**src/rtl/multicycle_ctrl.sv**
```systemverilog
// multicycle_ctrl: Moore FSM sequencing a shared-ALU, shared-memory RV32I datapath.
module multicycle_ctrl #(
  parameter logic [3:0] RESET_STATE = 4'd0
) (
  input  logic       clk,
  input  logic       rst,
  input  logic [6:0] op,
  input  logic [2:0] funct3,
  input  logic       funct7_5,
  input  logic       zero,
  input  logic       mem_ready,
  output logic       pc_we,
  output logic       adr_src,
  output logic       ir_we,
  output logic       mem_re,
  output logic       mem_we,
  output logic       reg_we,
  output logic [1:0] res_src,
  output logic [1:0] alu_src_a,
  output logic [1:0] alu_src_b,
  output logic [3:0] alu_ctrl,
  output logic [2:0] imm_src,
  output logic       illegal,
  output logic [3:0] state
);
  localparam logic [3:0] FETCH = 4'd0, DECODE = 4'd1, MEMADR = 4'd2, MEMREAD = 4'd3,
    MEMWB = 4'd4, MEMWRITE = 4'd5, EXEC_R = 4'd6, EXEC_I = 4'd7, ALUWB = 4'd8,
    BRANCH = 4'd9, JAL = 4'd10, JALR_ADR = 4'd11, JALR = 4'd12, LUI = 4'd13,
    AUIPC = 4'd14, ILLEGAL = 4'd15;
  localparam logic [3:0] ADD = 4'd0, SUB = 4'd1, AND_ = 4'd2, OR_ = 4'd3, XOR_ = 4'd4,
    SLT = 4'd5, SLTU = 4'd6, SLL = 4'd7, SRL = 4'd8, SRA = 4'd9;
  localparam logic [2:0] IMM_I = 3'd0, IMM_S = 3'd1, IMM_B = 3'd2, IMM_U = 3'd4;
  logic [3:0] cur, nxt, rtype_alu;
  logic taken, br_bad, r_bad, i_bad;
  assign state = cur;
  assign taken = zero ^ funct3[0] ^ funct3[2];
  assign br_bad = funct3[2:1] == 2'b01;
  assign r_bad = funct7_5 && funct3 != 3'b000 && funct3 != 3'b101;
  assign i_bad = funct7_5 && funct3 == 3'b001;
  // op[5] separates R-type from I-type, so SUB is only possible for R-type
  always_comb
    case (funct3)
      3'b000: rtype_alu = (funct7_5 && op[5]) ? SUB : ADD;
      3'b001: rtype_alu = SLL;
      3'b010: rtype_alu = SLT;
      3'b011: rtype_alu = SLTU;
      3'b100: rtype_alu = XOR_;
      3'b101: rtype_alu = funct7_5 ? SRA : SRL;
      3'b110: rtype_alu = OR_;
      default: rtype_alu = AND_;
    endcase
  always_ff @(posedge clk or posedge rst)
    if (rst) cur <= RESET_STATE;
    else cur <= nxt;
  always_comb begin
    nxt = cur;
    case (cur)
      FETCH: nxt = mem_ready ? DECODE : FETCH;
      DECODE:
        case (op)
          7'b0000011, 7'b0100011: nxt = MEMADR;
          7'b0110011: nxt = EXEC_R;
          7'b0010011: nxt = EXEC_I;
          7'b1100011: nxt = BRANCH;
          7'b1101111: nxt = JAL;
          7'b1100111: nxt = JALR_ADR;
          7'b0110111: nxt = LUI;
          7'b0010111: nxt = AUIPC;
          default: nxt = ILLEGAL;
        endcase
      MEMADR: nxt = op[5] ? MEMWRITE : MEMREAD;
      MEMREAD: nxt = mem_ready ? MEMWB : MEMREAD;
      MEMWB: nxt = FETCH;
      MEMWRITE: nxt = mem_ready ? FETCH : MEMWRITE;
      EXEC_R: nxt = r_bad ? ILLEGAL : ALUWB;
      EXEC_I: nxt = i_bad ? ILLEGAL : ALUWB;
      ALUWB: nxt = FETCH;
      BRANCH: nxt = br_bad ? ILLEGAL : FETCH;
      JAL, JALR, LUI, AUIPC: nxt = ALUWB;
      JALR_ADR: nxt = JALR;
      default: nxt = ILLEGAL;
    endcase
  end
  always_comb begin
    pc_we = 1'b0;
    adr_src = 1'b0;
    ir_we = 1'b0;
    mem_re = 1'b0;
    mem_we = 1'b0;
    reg_we = 1'b0;
    res_src = 2'b00;
    alu_src_a = 2'b00;
    alu_src_b = 2'b00;
    alu_ctrl = ADD;
    imm_src = IMM_I;
    illegal = 1'b0;
    if (!rst)
      case (cur)
        FETCH: begin
          mem_re = 1'b1;
          alu_src_b = 2'b10;
          res_src = 2'b10;
          ir_we = mem_ready;
          pc_we = mem_ready;
        end
        DECODE: begin
          alu_src_a = 2'b01;
          alu_src_b = 2'b01;
          imm_src = IMM_B;
        end
        MEMADR: begin
          alu_src_a = 2'b10;
          alu_src_b = 2'b01;
          imm_src = op[5] ? IMM_S : IMM_I;
        end
        MEMREAD: begin
          adr_src = 1'b1;
          mem_re = 1'b1;
        end
        MEMWB: begin
          res_src = 2'b01;
          reg_we = 1'b1;
        end
        MEMWRITE: begin
          adr_src = 1'b1;
          mem_we = 1'b1;
        end
        EXEC_R: begin
          alu_src_a = 2'b10;
          alu_ctrl = rtype_alu;
        end
        EXEC_I: begin
          alu_src_a = 2'b10;
          alu_src_b = 2'b01;
          alu_ctrl = rtype_alu;
        end
        ALUWB: reg_we = 1'b1;
        BRANCH: begin
          alu_src_a = 2'b10;
          if (!br_bad) begin
            alu_ctrl = funct3[2] ? (funct3[1] ? SLTU : SLT) : SUB;
            pc_we = taken;
          end
        end
        JAL, JALR: begin
          alu_src_a = 2'b01;
          alu_src_b = 2'b10;
          pc_we = 1'b1;
        end
        JALR_ADR: begin
          alu_src_a = 2'b10;
          alu_src_b = 2'b01;
        end
        LUI: begin
          alu_src_a = 2'b11;
          alu_src_b = 2'b01;
          imm_src = IMM_U;
        end
        AUIPC: begin
          alu_src_a = 2'b01;
          alu_src_b = 2'b01;
          imm_src = IMM_U;
        end
        default: illegal = 1'b1;
      endcase
  end
endmodule

```
**config.mk**
```make
export PLATFORM = asap7
export DESIGN_NAME = multicycle_ctrl
export DESIGN_NICKNAME = d
export VERILOG_FILES = /design/src/rtl/multicycle_ctrl.sv
export SDC_FILE = /design/constraint.sdc
export NUM_CORES = 1
export LEC_CHECK = 0
export BUFFER_PORTS_ARGS = -buffer_cell BUFx3_ASAP7_75t_R
export CORE_MARGIN = 1
export CORE_UTILIZATION = 50
export CORNER = TC
export CTS_CLUSTER_SIZE = 16
export DETAILED_ROUTE_END_ITERATION = 10
export GPL_ROUTABILITY_DRIVEN = 0
export GPL_TIMING_DRIVEN = 0
export PLACE_DENSITY = 0.85
export SETUP_SLACK_MARGIN = 20.0
export SYNTH_ARGS = -nofsm -noshare
export SYNTH_HDL_FRONTEND = slang
export SYNTH_SLANG_ARGS = --single-unit
```
**constraint.sdc**
```tcl
# times in ps, capacitances in fF
create_clock -name clk -period 270 [get_ports clk]
set_clock_uncertainty 20 [all_clocks]
set_input_delay 0 -clock clk [delete_from_list [all_inputs] [get_ports clk]]
set_output_delay 0 -clock clk [all_outputs]
set_load 5 [all_outputs]
```
==> results of run 1 <==
==> stage by stage <==
step           setup slack, ps  hold slack, ps  total power (uW)  area, um^2
4_1_cts                  -10.9            1.03               457        21.6
6_report                 -14.5            12.8               545        24.3
3_3_place_gp              8.77            23.9               364        18.7
5_1_grt                  -17.3            12.6               556        24.3
2_1_floorplan             18.8           -2.58               299        14.4
3_5_place_dp              7.36            25.9               367        18.7
==> what timing repair did <==
| action | CTS | global route |
|---|---|---|
| hold buffers | 1 | 1 |
| endpoints found under the setup margin | 23 | 22 |
| pin swaps | 5 | 20 |
| setup buffers | 16 | 12 |
| endpoints found under the hold margin | 4 | 1 |
| cloned | 1 | 2 |
| gates resized for setup | 30 | 23 |
==> power by group through the flow <==
stage | logic, uW | clock network [uW] | registers (uW)
detailed placement | 329 | 0 | 37.3
CTS | 402 | 18.4 | 36.5
global placement | 326 | 0 | 37.2
global route | 503 | 20.2 | 32.8
floorplan | 263 | 0 | 35.9
finish | 493 | 19.0 | 32.8
==> cell families (layout without fill, tap and decap cells) <==
family / after synthesis / count (layout) / synth area share
AO/OA/AOI/OAI: 32 / 32 / 0.233
other: 1 / 4 / 0.00308
XOR/XNOR: 6 / 6 / 0.0687
adder cells (fa/ha/maj): 1 / 1 / 0.00923
flip-flops: 4 / 4 / 0.107
AND/OR/NAND/NOR: 66 / 66 / 0.440
buffers and inverters: 28 / 101 / 0.139
==> area by class of cell <==
type	instances	area share
multi-input cells	105	0.488
tie cells	4	0.00721
flip-flops and latches	4	0.0625
inverters	17	0.0391
well taps	38	0.0457
plain buffers	11	0.0691
repair buffers	70	0.279
clock buffers	3	0.00901
==> final timing paths <==
kind | slack (ps) | endpoint | start
worst max-delay path | -14 | alu_ctrl[2] | state[2]
worst min-delay path | 13 | state[1] | funct3[2]
worst max register to register | -6 | state[1] | state[2]
worst min register to register | 96 | state[3] | state[0]
max in group asynchronous | 190 | state[1] | rst
min in group asynchronous | 16 | state[3] | rst
==> layer usage <==
| metal | part of all wire | GRT usage | vias up |
|---|---|---|---|
| M1 | - | - | 648 |
| M2 | 0.29 | 0.191 | 912 |
| M3 | 0.51 | 0.211 | 177 |
| M4 | 0.16 | 0.0354 | 26 |
| M5 | 0.039 | 0.0272 | 0 |
| M6 | 0 | 0 | 0 |
| M7 | 0 | 0 | - |
==> Yosys cell counts, drive strengths merged (3+ instances only) <==
library cell | number | area share
NOR2 | 4 | 0.029
AND4 | 8 | 0.057
OR3 | 11 | 0.069
XNOR2 | 4 | 0.046
OA211 | 4 | 0.033
AND3 | 20 | 0.12
BUF | 11 | 0.079
OA21 | 9 | 0.065
OR5 | 3 | 0.025
AND2 | 7 | 0.043
OR4 | 5 | 0.037
DFFASRHQN | 4 | 0.11
AO21 | 12 | 0.074
NAND2 | 4 | 0.029
INV | 17 | 0.061
==> tightest hold or removal path, cell delays in order <==
cell and delay, ps:
BUFx3_ASAP7_75t_R 19, OR5x1_ASAP7_75t_R 25, OA211x2_ASAP7_75t_R 28, NAND2x2_ASAP7_75t_R 8
==> impl_summary.log, run 1 <==
INFO  metric wl_m4 = 85 um
INFO  metric path_depth = 6
INFO  metric worst-path-buf-inv = 3
INFO  metric num_io_pins = 39
INFO  metric core_footprint = 27.1 um^2
INFO  metric clkSlewWorstSetupHoldPaths = 11 ps
INFO  metric achievable-frequency = 3520 MHz
INFO  metric critical_path.slowest_cell = DFFASRHQNx1_ASAP7_75t_R
INFO  metric end_kind = output pin
INFO  metric worstRegToRegCells = 8
INFO  metric detail_route.vias_per_cell = 7.00
INFO  metric post-place-cells = 216
INFO  metric cts-buffers-inserted = 3
INFO  metric multiInputGateArea = 11.8 um^2
INFO  metric mostFrequentLayoutCell = BUFx3_ASAP7_75t_R
INFO  metric timing_hold_violations_final = 0
INFO  metric cp_cell_sequence = BUFx6f, BUFx12f, AND3x4, OR3x1, OA211x2, BUFx6f
INFO  metric synth_ff_type = DFFASRHQNx1_ASAP7_75t_R
INFO  metric die_x = 7.33 um
INFO  metric critPathMostFrequentCell = BUFx6f_ASAP7_75t_R
INFO  metric grt_pass1_wl = 661 um
INFO  metric switching_power = 242 uW
INFO  metric worst_ep_arrival_time = 264 ps
INFO  metric dr.pass1.iters = 4
INFO  metric die_area = 53.8 um^2
INFO  metric layout.cells.non_filler = 252
INFO  metric vias = 1763
INFO  metric p_sw_frac = 0.445
INFO  metric internal-power = 302 uW
INFO  metric insertion_delay = 36 ps
INFO  metric placement.io_buffers = 37
INFO  metric die_h = 7.33 um
INFO  metric finalWirelength = 537 um
INFO  metric number_of_global_route_vias_before_repair = 1475
INFO  metric tns = -55.9 ps
INFO  metric post-route-drc-count = 0
INFO  metric layout-drive-gt1-share = 0.603
INFO  metric detailedPlacementHpwl = 276 um
INFO  metric final_net_count = 231
INFO  metric number_of_clock_sinks = 4
INFO  metric comb_power_share = 0.905
INFO  metric yosysWarningCount = 1
INFO  metric utilization = 0.894
INFO  metric synth_seq_area_share = 0.107
INFO  metric max-clock-path-buffers = 2
INFO  metric critPathTopFamily = buffers and inverters
INFO  metric synth.distinct_cells = 36
INFO  metric grt_start_max_net_pins = 14
INFO  metric gr-usage-all-layers = 0.0959
INFO  metric cp_max_fo = 6
INFO  metric post_synth_instance_area = 14.2 um^2
INFO  metric seqPwrFrac = 0.060
INFO  metric run_status = complete, but fails checks
INFO  metric worst_case_headroom_to_the_max_slew_limit = 0.824
INFO  metric antenna_cells_inserted = 0
INFO  metric critPathRequiredTime = 250 ps
INFO  metric final-seq-area = 1.52 um^2
INFO  metric worst_setup_path_start_kind = flop
INFO  metric global_route_congestion_overflow_total = 0
INFO  metric peakVddDrop = 15.8 mV
INFO  metric power.density_cell_area = 22400 nW/um^2
INFO  metric cts-root-buf = BUFx2_ASAP7_75t_R
INFO  metric synthesis.instances = 138
INFO  metric timing.critical_path.slowest_cell_delay = 61 ps
INFO  metric drv.max_cap_violation_count = 0
INFO  metric report.final.setup_viol = 8
INFO  metric average_detailed_routed_wire_length_per_instance = 2.13 um
INFO  metric async_reset_ff_frac = 1.00
INFO  metric final_period_minus_worst_setup_slack = 284 ps
INFO  metric wirelength_m2 = 157 um
INFO  metric final_cell_mix = BUFx3_ASAP7_75t_R (54), BUFx6f_ASAP7_75t_R (18), AND3x1_ASAP7_75t_R (17)
INFO  metric p_clk_frac = 0.035
INFO  metric start_util = 0.524
INFO  metric hold-path-cell-count = 4
INFO  metric failed_checks = setup timing
INFO  metric rsz_0062_raised_after_global_routing = true
INFO  metric route.antenna.remaining_nets = 0
INFO  metric cts-htree-levels = 1
INFO  metric placement_rows = 19
INFO  metric finalCritPeriodShare = 1.05
INFO  metric setup_ws = -14.5 ps
INFO  metric clock_tree_from_tritoncts = done
INFO  metric largest_register_ffs = 4
INFO  metric timing.final.max_slew_violations = 0
INFO  metric ys_ff_latch = 4
INFO  metric synthesis.area_per_instance = 0.103 um^2
INFO  metric power.leakage = 0.0268 uW
INFO  metric m3_wl = 273 um
INFO  metric n_fill_cell = 106
INFO  metric path_class = reg -> out
INFO  metric worstMarginPinSlew = 56.2 ps
INFO  metric drt_iter0_markers = 34
INFO  metric area_delta_synth_final = 70.7%
INFO  metric tightest_hold_check_type = in -> reg
Power figures use the tool's default switching activity.
==> inputs of run 2 (changes only) <==
--- a/config.mk
+++ b/config.mk
@@ -7,13 +7,13 @@
 export LEC_CHECK = 0
 export BUFFER_PORTS_ARGS = -buffer_cell BUFx3_ASAP7_75t_R
 export CORE_MARGIN = 1
-export CORE_UTILIZATION = 50
+export CORE_UTILIZATION = 45
 export CORNER = TC
 export CTS_CLUSTER_SIZE = 16
 export DETAILED_ROUTE_END_ITERATION = 10
 export GPL_ROUTABILITY_DRIVEN = 0
 export GPL_TIMING_DRIVEN = 0
-export PLACE_DENSITY = 0.85
+export PLACE_DENSITY = 0.78
 export SETUP_SLACK_MARGIN = 20.0
 export SYNTH_ARGS = -nofsm -noshare
 export SYNTH_HDL_FRONTEND = slang
==> constraint.sdc (replaced) <==
# times in ps, capacitances in fF
create_clock -name clk -period 270 [get_ports clk]
set_clock_uncertainty 20 [all_clocks]
set_input_delay 0 -clock clk [delete_from_list [all_inputs] [get_ports clk]]
set_output_delay 0 -clock clk [all_outputs]
set_load 10 [all_outputs]
==> impl_summary.log, run 2 (same netlist as run 1, synthesis figures left out) <==
INFO  metric power.leakage = 0.0278 uW
INFO  metric global_route.usage.m2 = 0.185
INFO  metric clock_tree_from_tritoncts = done
INFO  metric number_of_clock_sinks = 4
INFO  metric m3_wl = 229 um
INFO  metric detail_route.vias_per_cell = 6.68
INFO  metric wl_m4 = 52 um
INFO  metric worst_setup_path_start_kind = flop
INFO  metric path_class = reg -> out
INFO  metric start_util = 0.473
INFO  metric final_period_minus_worst_setup_slack = 283 ps
INFO  metric tightest_hold_check_type = in -> reg
INFO  metric wirelength_m2 = 140 um
INFO  metric route.antenna.remaining_nets = 0
INFO  metric placement.io_buffers = 37
INFO  metric detailedPlacementHpwl = 284 um
INFO  metric end_kind = output pin
INFO  metric gr-usage-m3 = 0.196
INFO  metric grt_start_max_net_pins = 14
INFO  metric final_net_count = 226
INFO  metric num_io_pins = 39
INFO  metric cts-buffers-inserted = 3
INFO  metric setup_ws = -13.4 ps
INFO  metric worst_case_headroom_to_the_max_slew_limit = 0.832
INFO  metric die_x = 7.62 um
INFO  metric failed_checks = setup timing
INFO  metric peakVddDrop = 12.9 mV
INFO  metric die_area = 58.1 um^2
INFO  metric post-route-drc-count = 0
INFO  metric gr-usage-all-layers = 0.0902
INFO  metric finalWirelength = 444 um
INFO  metric report.final.setup_viol = 11
INFO  metric layout.cells.non_filler = 249
INFO  metric cp_max_fo = 6
INFO  metric power.density_cell_area = 24200 nW/um^2
INFO  metric dr.pass1.iters = 3
INFO  metric timing.final.max_slew_violations = 0
INFO  metric clkSlewWorstSetupHoldPaths = 10 ps
INFO  metric achievable-frequency = 3530 MHz
INFO  metric worst_ep_arrival_time = 263 ps
INFO  metric vias = 1663
INFO  metric max-clock-path-buffers = 2
INFO  metric critPathRequiredTime = 250 ps
INFO  metric drt_iter0_markers = 7
INFO  metric timing_hold_violations_final = 0
INFO  metric drv.max_cap_violation_count = 0
INFO  metric grt_busiest_layer = M3
INFO  metric insertion_delay = 35 ps
INFO  metric post-place-cells = 218
INFO  metric die_h = 7.62 um
INFO  metric utilization = 0.800
INFO  metric finalHoldWorstSlack = 8.93 ps
INFO  metric tns = -66.6 ps
INFO  metric worstMarginPinSlew = 53.9 ps
INFO  metric rsz_0062_raised_after_global_routing = true
INFO  metric layout-drive-gt1-share = 0.598
INFO  metric cts-root-buf = BUFx2_ASAP7_75t_R
INFO  metric final_cell_mix = BUFx6f_ASAP7_75t_R (35), BUFx3_ASAP7_75t_R (35), AND3x1_ASAP7_75t_R (15)
INFO  metric grt_pass1_wl = 694 um
INFO  metric placement_rows = 20
INFO  metric finalCritPeriodShare = 1.05
INFO  metric antenna_cells_inserted = 0
INFO  metric area_delta_synth_final = 69.1%
INFO  metric use_m4 = 0.0269
INFO  metric number_of_global_route_vias_before_repair = 1566
INFO  metric dp_slack = 5.34 ps
INFO  metric global_route_congestion_overflow_total = 0
INFO  metric run_status = complete, but fails checks
INFO  metric average_detailed_routed_wire_length_per_instance = 1.78 um
INFO  metric largest_register_ffs = 4
INFO  metric core_footprint = 30.0 um^2
INFO  metric cts-htree-levels = 1
run 2: changes by cell type in the layout (fill, tap and decap cells not counted), moves of 3 or more:
cell / before / now
AND2x2_ASAP7_75t_R: 2 / 5
AND2x4_ASAP7_75t_R: 5 / 2
AND3x2_ASAP7_75t_R: 0 / 4
BUFx3_ASAP7_75t_R: 54 / 35
BUFx6f_ASAP7_75t_R: 18 / 35
run 2: layout make-up:
class                           count  area (um^2)
Tie cell                            4        0.175
Sequential cell                     4         1.52
Fill cell                         129         5.99
Multi-Input combinational cell    105         11.2
Tap cell                           40         1.17
Inverter                           17        0.962
Buffer                             11         1.52
Timing Repair Buffer               65         7.28
Clock buffer                        3        0.219
run 2: metrics by stage:
| step | total power (uW) | instance area (um^2) |
|---|---|---|
| 3_5_place_dp | 421 | 18.9 |
| 6_report | 582 | 24.0 |
| 3_3_place_gp | 419 | 18.9 |
| 4_1_cts | 541 | 23.0 |
| 5_1_grt | 597 | 24.0 |
| 2_1_floorplan | 353 | 14.4 |
run 2: timing repair:
action	in CTS	in global routing
hold endpoints to repair	5	0
endpoints found under the setup margin	24	24
setup buffers	17	8
hold buffers	2	0
gates cloned	0	1
pin swaps	12	6
gates resized for setup	63	6
run 2: worst max-delay path: stages, from the launching register on:
cell                     delay (ps)
DFFASRHQNx1_ASAP7_75t_R          76
BUFx6f_ASAP7_75t_R               34
AND3x2_ASAP7_75t_R               25
OR3x1_ASAP7_75t_R                29
OA211x2_ASAP7_75t_R              37
BUFx6f_ASAP7_75t_R               24
run 2: path summary, 6_finish.rpt:
check | from | to | slack, ps | cells after the start
worst min-delay path | funct3[2] | state[1] | 9 | 4
worst max register to register | state[0] | state[1] | -8 | 7
worst max-delay path | state[2] | alu_ctrl[2] | -13 | 5
min in group asynchronous | rst | state[1] | 10 | 4
worst min register to register | state[0] | state[3] | 82 | 3
max in group asynchronous | rst | state[2] | 200 | 4
run 2: power by group:
group	switching (uW)	leakage, uW	total, uW	internal (uW)
Clock	7.15	0.000205	18.3	11.2
Combinational	266	0.0269	529	263
Sequential	6.79	0.000657	34.5	27.8
Total	280	0.0278	582	302
run 2: routing by layer:
layer  vias up  part of all wire
M2         860              0.32
M5           0             0.047
M7           -                 0
M6           0                 0
M4          29              0.12
M1         639                 -
M3         135              0.52
==> inputs of run 3 (changes only) <==
--- a/config.mk
+++ b/config.mk
@@ -6,6 +6,7 @@
 export NUM_CORES = 1
 export LEC_CHECK = 0
 export BUFFER_PORTS_ARGS = -buffer_cell BUFx3_ASAP7_75t_R
+export CORE_ASPECT_RATIO = 0.6
 export CORE_MARGIN = 1
 export CORE_UTILIZATION = 45
 export CORNER = TC
==> impl_summary.log, run 3 (same netlist as run 1, synthesis figures left out) <==
INFO  metric worst_setup_path_start_kind = flop
INFO  metric mostFrequentLayoutCell = BUFx3_ASAP7_75t_R
INFO  metric gr-usage-all-layers = 0.0995
INFO  metric start_util = 0.489
INFO  metric seqPwrFrac = 0.058
INFO  metric switching_power = 296 uW
INFO  metric use_m4 = 0.0284
INFO  metric comb_power_share = 0.912
INFO  metric critPathRequiredTime = 250 ps
INFO  metric gr-usage-m3 = 0.190
INFO  metric detailedPlacementHpwl = 303 um
INFO  metric setup_ws = -16.1 ps
INFO  metric die_area = 58.8 um^2
INFO  metric dr.pass1.iters = 4
INFO  metric num_io_pins = 39
INFO  metric drt_iter0_markers = 55
INFO  metric grt_pass1_wl = 764 um
INFO  metric power.density_cell_area = 25500 nW/um^2
INFO  metric peakVddDrop = 5.60 mV
INFO  metric placement_rows = 15
INFO  metric final_cell_mix = BUFx3_ASAP7_75t_R (35), BUFx6f_ASAP7_75t_R (34), AND3x1_ASAP7_75t_R (15)
INFO  metric average_detailed_routed_wire_length_per_instance = 2.16 um
INFO  metric report.final.setup_viol = 15
INFO  metric end_kind = output pin
INFO  metric wirelength_m2 = 166 um
INFO  metric placed_cell_area = 18.6 um^2
INFO  metric failed_checks = setup timing
INFO  metric global_route_congestion_overflow_total = 0
INFO  metric tightest_hold_check_type = in -> reg
INFO  metric drv.max_cap_violation_count = 0
INFO  metric final_period_minus_worst_setup_slack = 286 ps
INFO  metric vias = 1766
INFO  metric cp_max_fo = 8
INFO  metric layout-drive-gt1-share = 0.595
INFO  metric cts-buffers-inserted = 3
INFO  metric rsz_0062_raised_after_global_routing = true
INFO  metric cts-htree-levels = 1
INFO  metric p_sw_frac = 0.475
INFO  metric clkSlewWorstSetupHoldPaths = 11 ps
INFO  metric grt_busiest_layer = M2
INFO  metric number_of_global_route_vias_before_repair = 1591
INFO  metric timing.final.max_slew_violations = 0
INFO  metric fin_area = 24.4 um^2
INFO  metric wl_m4 = 81 um
INFO  metric insertion_delay = 36 ps
INFO  metric die_x = 9.26 um
INFO  metric internal-power = 326 uW
INFO  metric clock_tree_from_tritoncts = done
INFO  metric worst_ep_arrival_time = 266 ps
INFO  metric p_clk_frac = 0.031
INFO  metric route.antenna.remaining_nets = 0
INFO  metric worst_case_headroom_to_the_max_slew_limit = 0.825
INFO  metric finalWirelength = 519 um
INFO  metric final_net_count = 227
INFO  metric m3_wl = 238 um
INFO  metric detail_route.vias_per_cell = 7.36
INFO  metric die_h = 6.35 um
INFO  metric number_of_clock_sinks = 4
INFO  metric finalCritPeriodShare = 1.06
INFO  metric grt_start_max_net_pins = 14
INFO  metric largest_register_ffs = 4
INFO  metric core_footprint = 29.1 um^2
INFO  metric antenna_cells_inserted = 0
INFO  metric worstMarginPinSlew = 56.0 ps
INFO  metric finalHoldWorstSlack = 1.60 ps
INFO  metric global_route.usage.m2 = 0.226
INFO  metric run_status = complete, but fails checks
INFO  metric timing_hold_violations_final = 0
INFO  metric cts-root-buf = BUFx2_ASAP7_75t_R
INFO  metric achievable-frequency = 3500 MHz
INFO  metric placement.io_buffers = 37
INFO  metric path_class = reg -> out
INFO  metric max-clock-path-buffers = 2
INFO  metric post-route-drc-count = 0
INFO  metric area_delta_synth_final = 71.6%
INFO  metric power.leakage = 0.0288 uW
[run 3: changes by cell type in the layout (fill, tap and decap cells not counted), sizes merged]
cell and change:
BUF +1
[run 3: worst paths after layout]
check | startpoint | endpoint | slack (ps) | depth (start not counted)
worst min register to register | state[0] | state[3] | 94 | 3
worst max-delay path | state[2] | alu_ctrl[2] | -16 | 5
max in group asynchronous | rst | state[3] | 192 | 4
worst min-delay path | funct7_5 | state[1] | 2 | 4
worst max register to register | state[0] | state[1] | -10 | 6
min in group asynchronous | rst | state[0] | 15 | 4
[run 3: per-layer routing]
layer / up-vias / part of all wire
M3: 210 / 0.46
M5: 0 / 0.064
M6: 0 / 0
M1: 640 / -
M4: 41 / 0.16
M7: - / 0
M2: 875 / 0.32
[run 3: timing repair]
item | 4_1_cts | 5_1_grt
pin swaps | 16 | 13
endpoints found under the hold margin | 4 | 0
setup endpoints to repair | 24 | 24
cloned | 0 | 1
hold buffers | 1 | 0
gates resized for setup | 65 | 11
setup buffers | 19 | 8
[run 3: final cells by class]
type,instances,area (um^2)
Inverter,17,0.977
Tie cell,4,0.175
Sequential cell,4,1.52
Buffer,11,1.69
Tap cell,30,0.875
Multi-Input combinational cell,105,11.4
Fill cell,107,4.69
Clock buffer,3,0.219
Timing Repair Buffer,66,7.57
[run 3: critical path, cell delays in order, from the launching register on]
cell                     delay, ps
DFFASRHQNx1_ASAP7_75t_R         77
BUFx6f_ASAP7_75t_R              35
AND3x2_ASAP7_75t_R              25
OR3x1_ASAP7_75t_R               29
OA211x2_ASAP7_75t_R             36
BUFx6f_ASAP7_75t_R              24
[run 3: stage by stage]
step | worst slack (ps) | setup TNS [ps] | instances | utilization | power (uW)
after floorplan | 12.2 | 0 | 141 | - | 353
after global placement | 4.86 | 0 | 208 | 0.638 | 421
after detailed placement | 3.64 | 0 | 208 | 0.638 | 423
after CTS | -8.72 | -34.3 | 231 | 0.787 | 560
after global routing | -21.6 | -196 | 240 | 0.839 | 634
final | -16.1 | -121 | 240 | 0.839 | 622
[run 3: power groups by stage]
stage | Sequential (uW) | Combinational, uW | Clock [uW]
floorplan | 35.9 | 317 | 0
global placement | 36.9 | 384 | 0
detailed placement | 37.1 | 386 | 0
CTS | 35.1 | 507 | 18.0
global route | 36.0 | 577 | 20.6
finish | 35.8 | 567 | 19.1
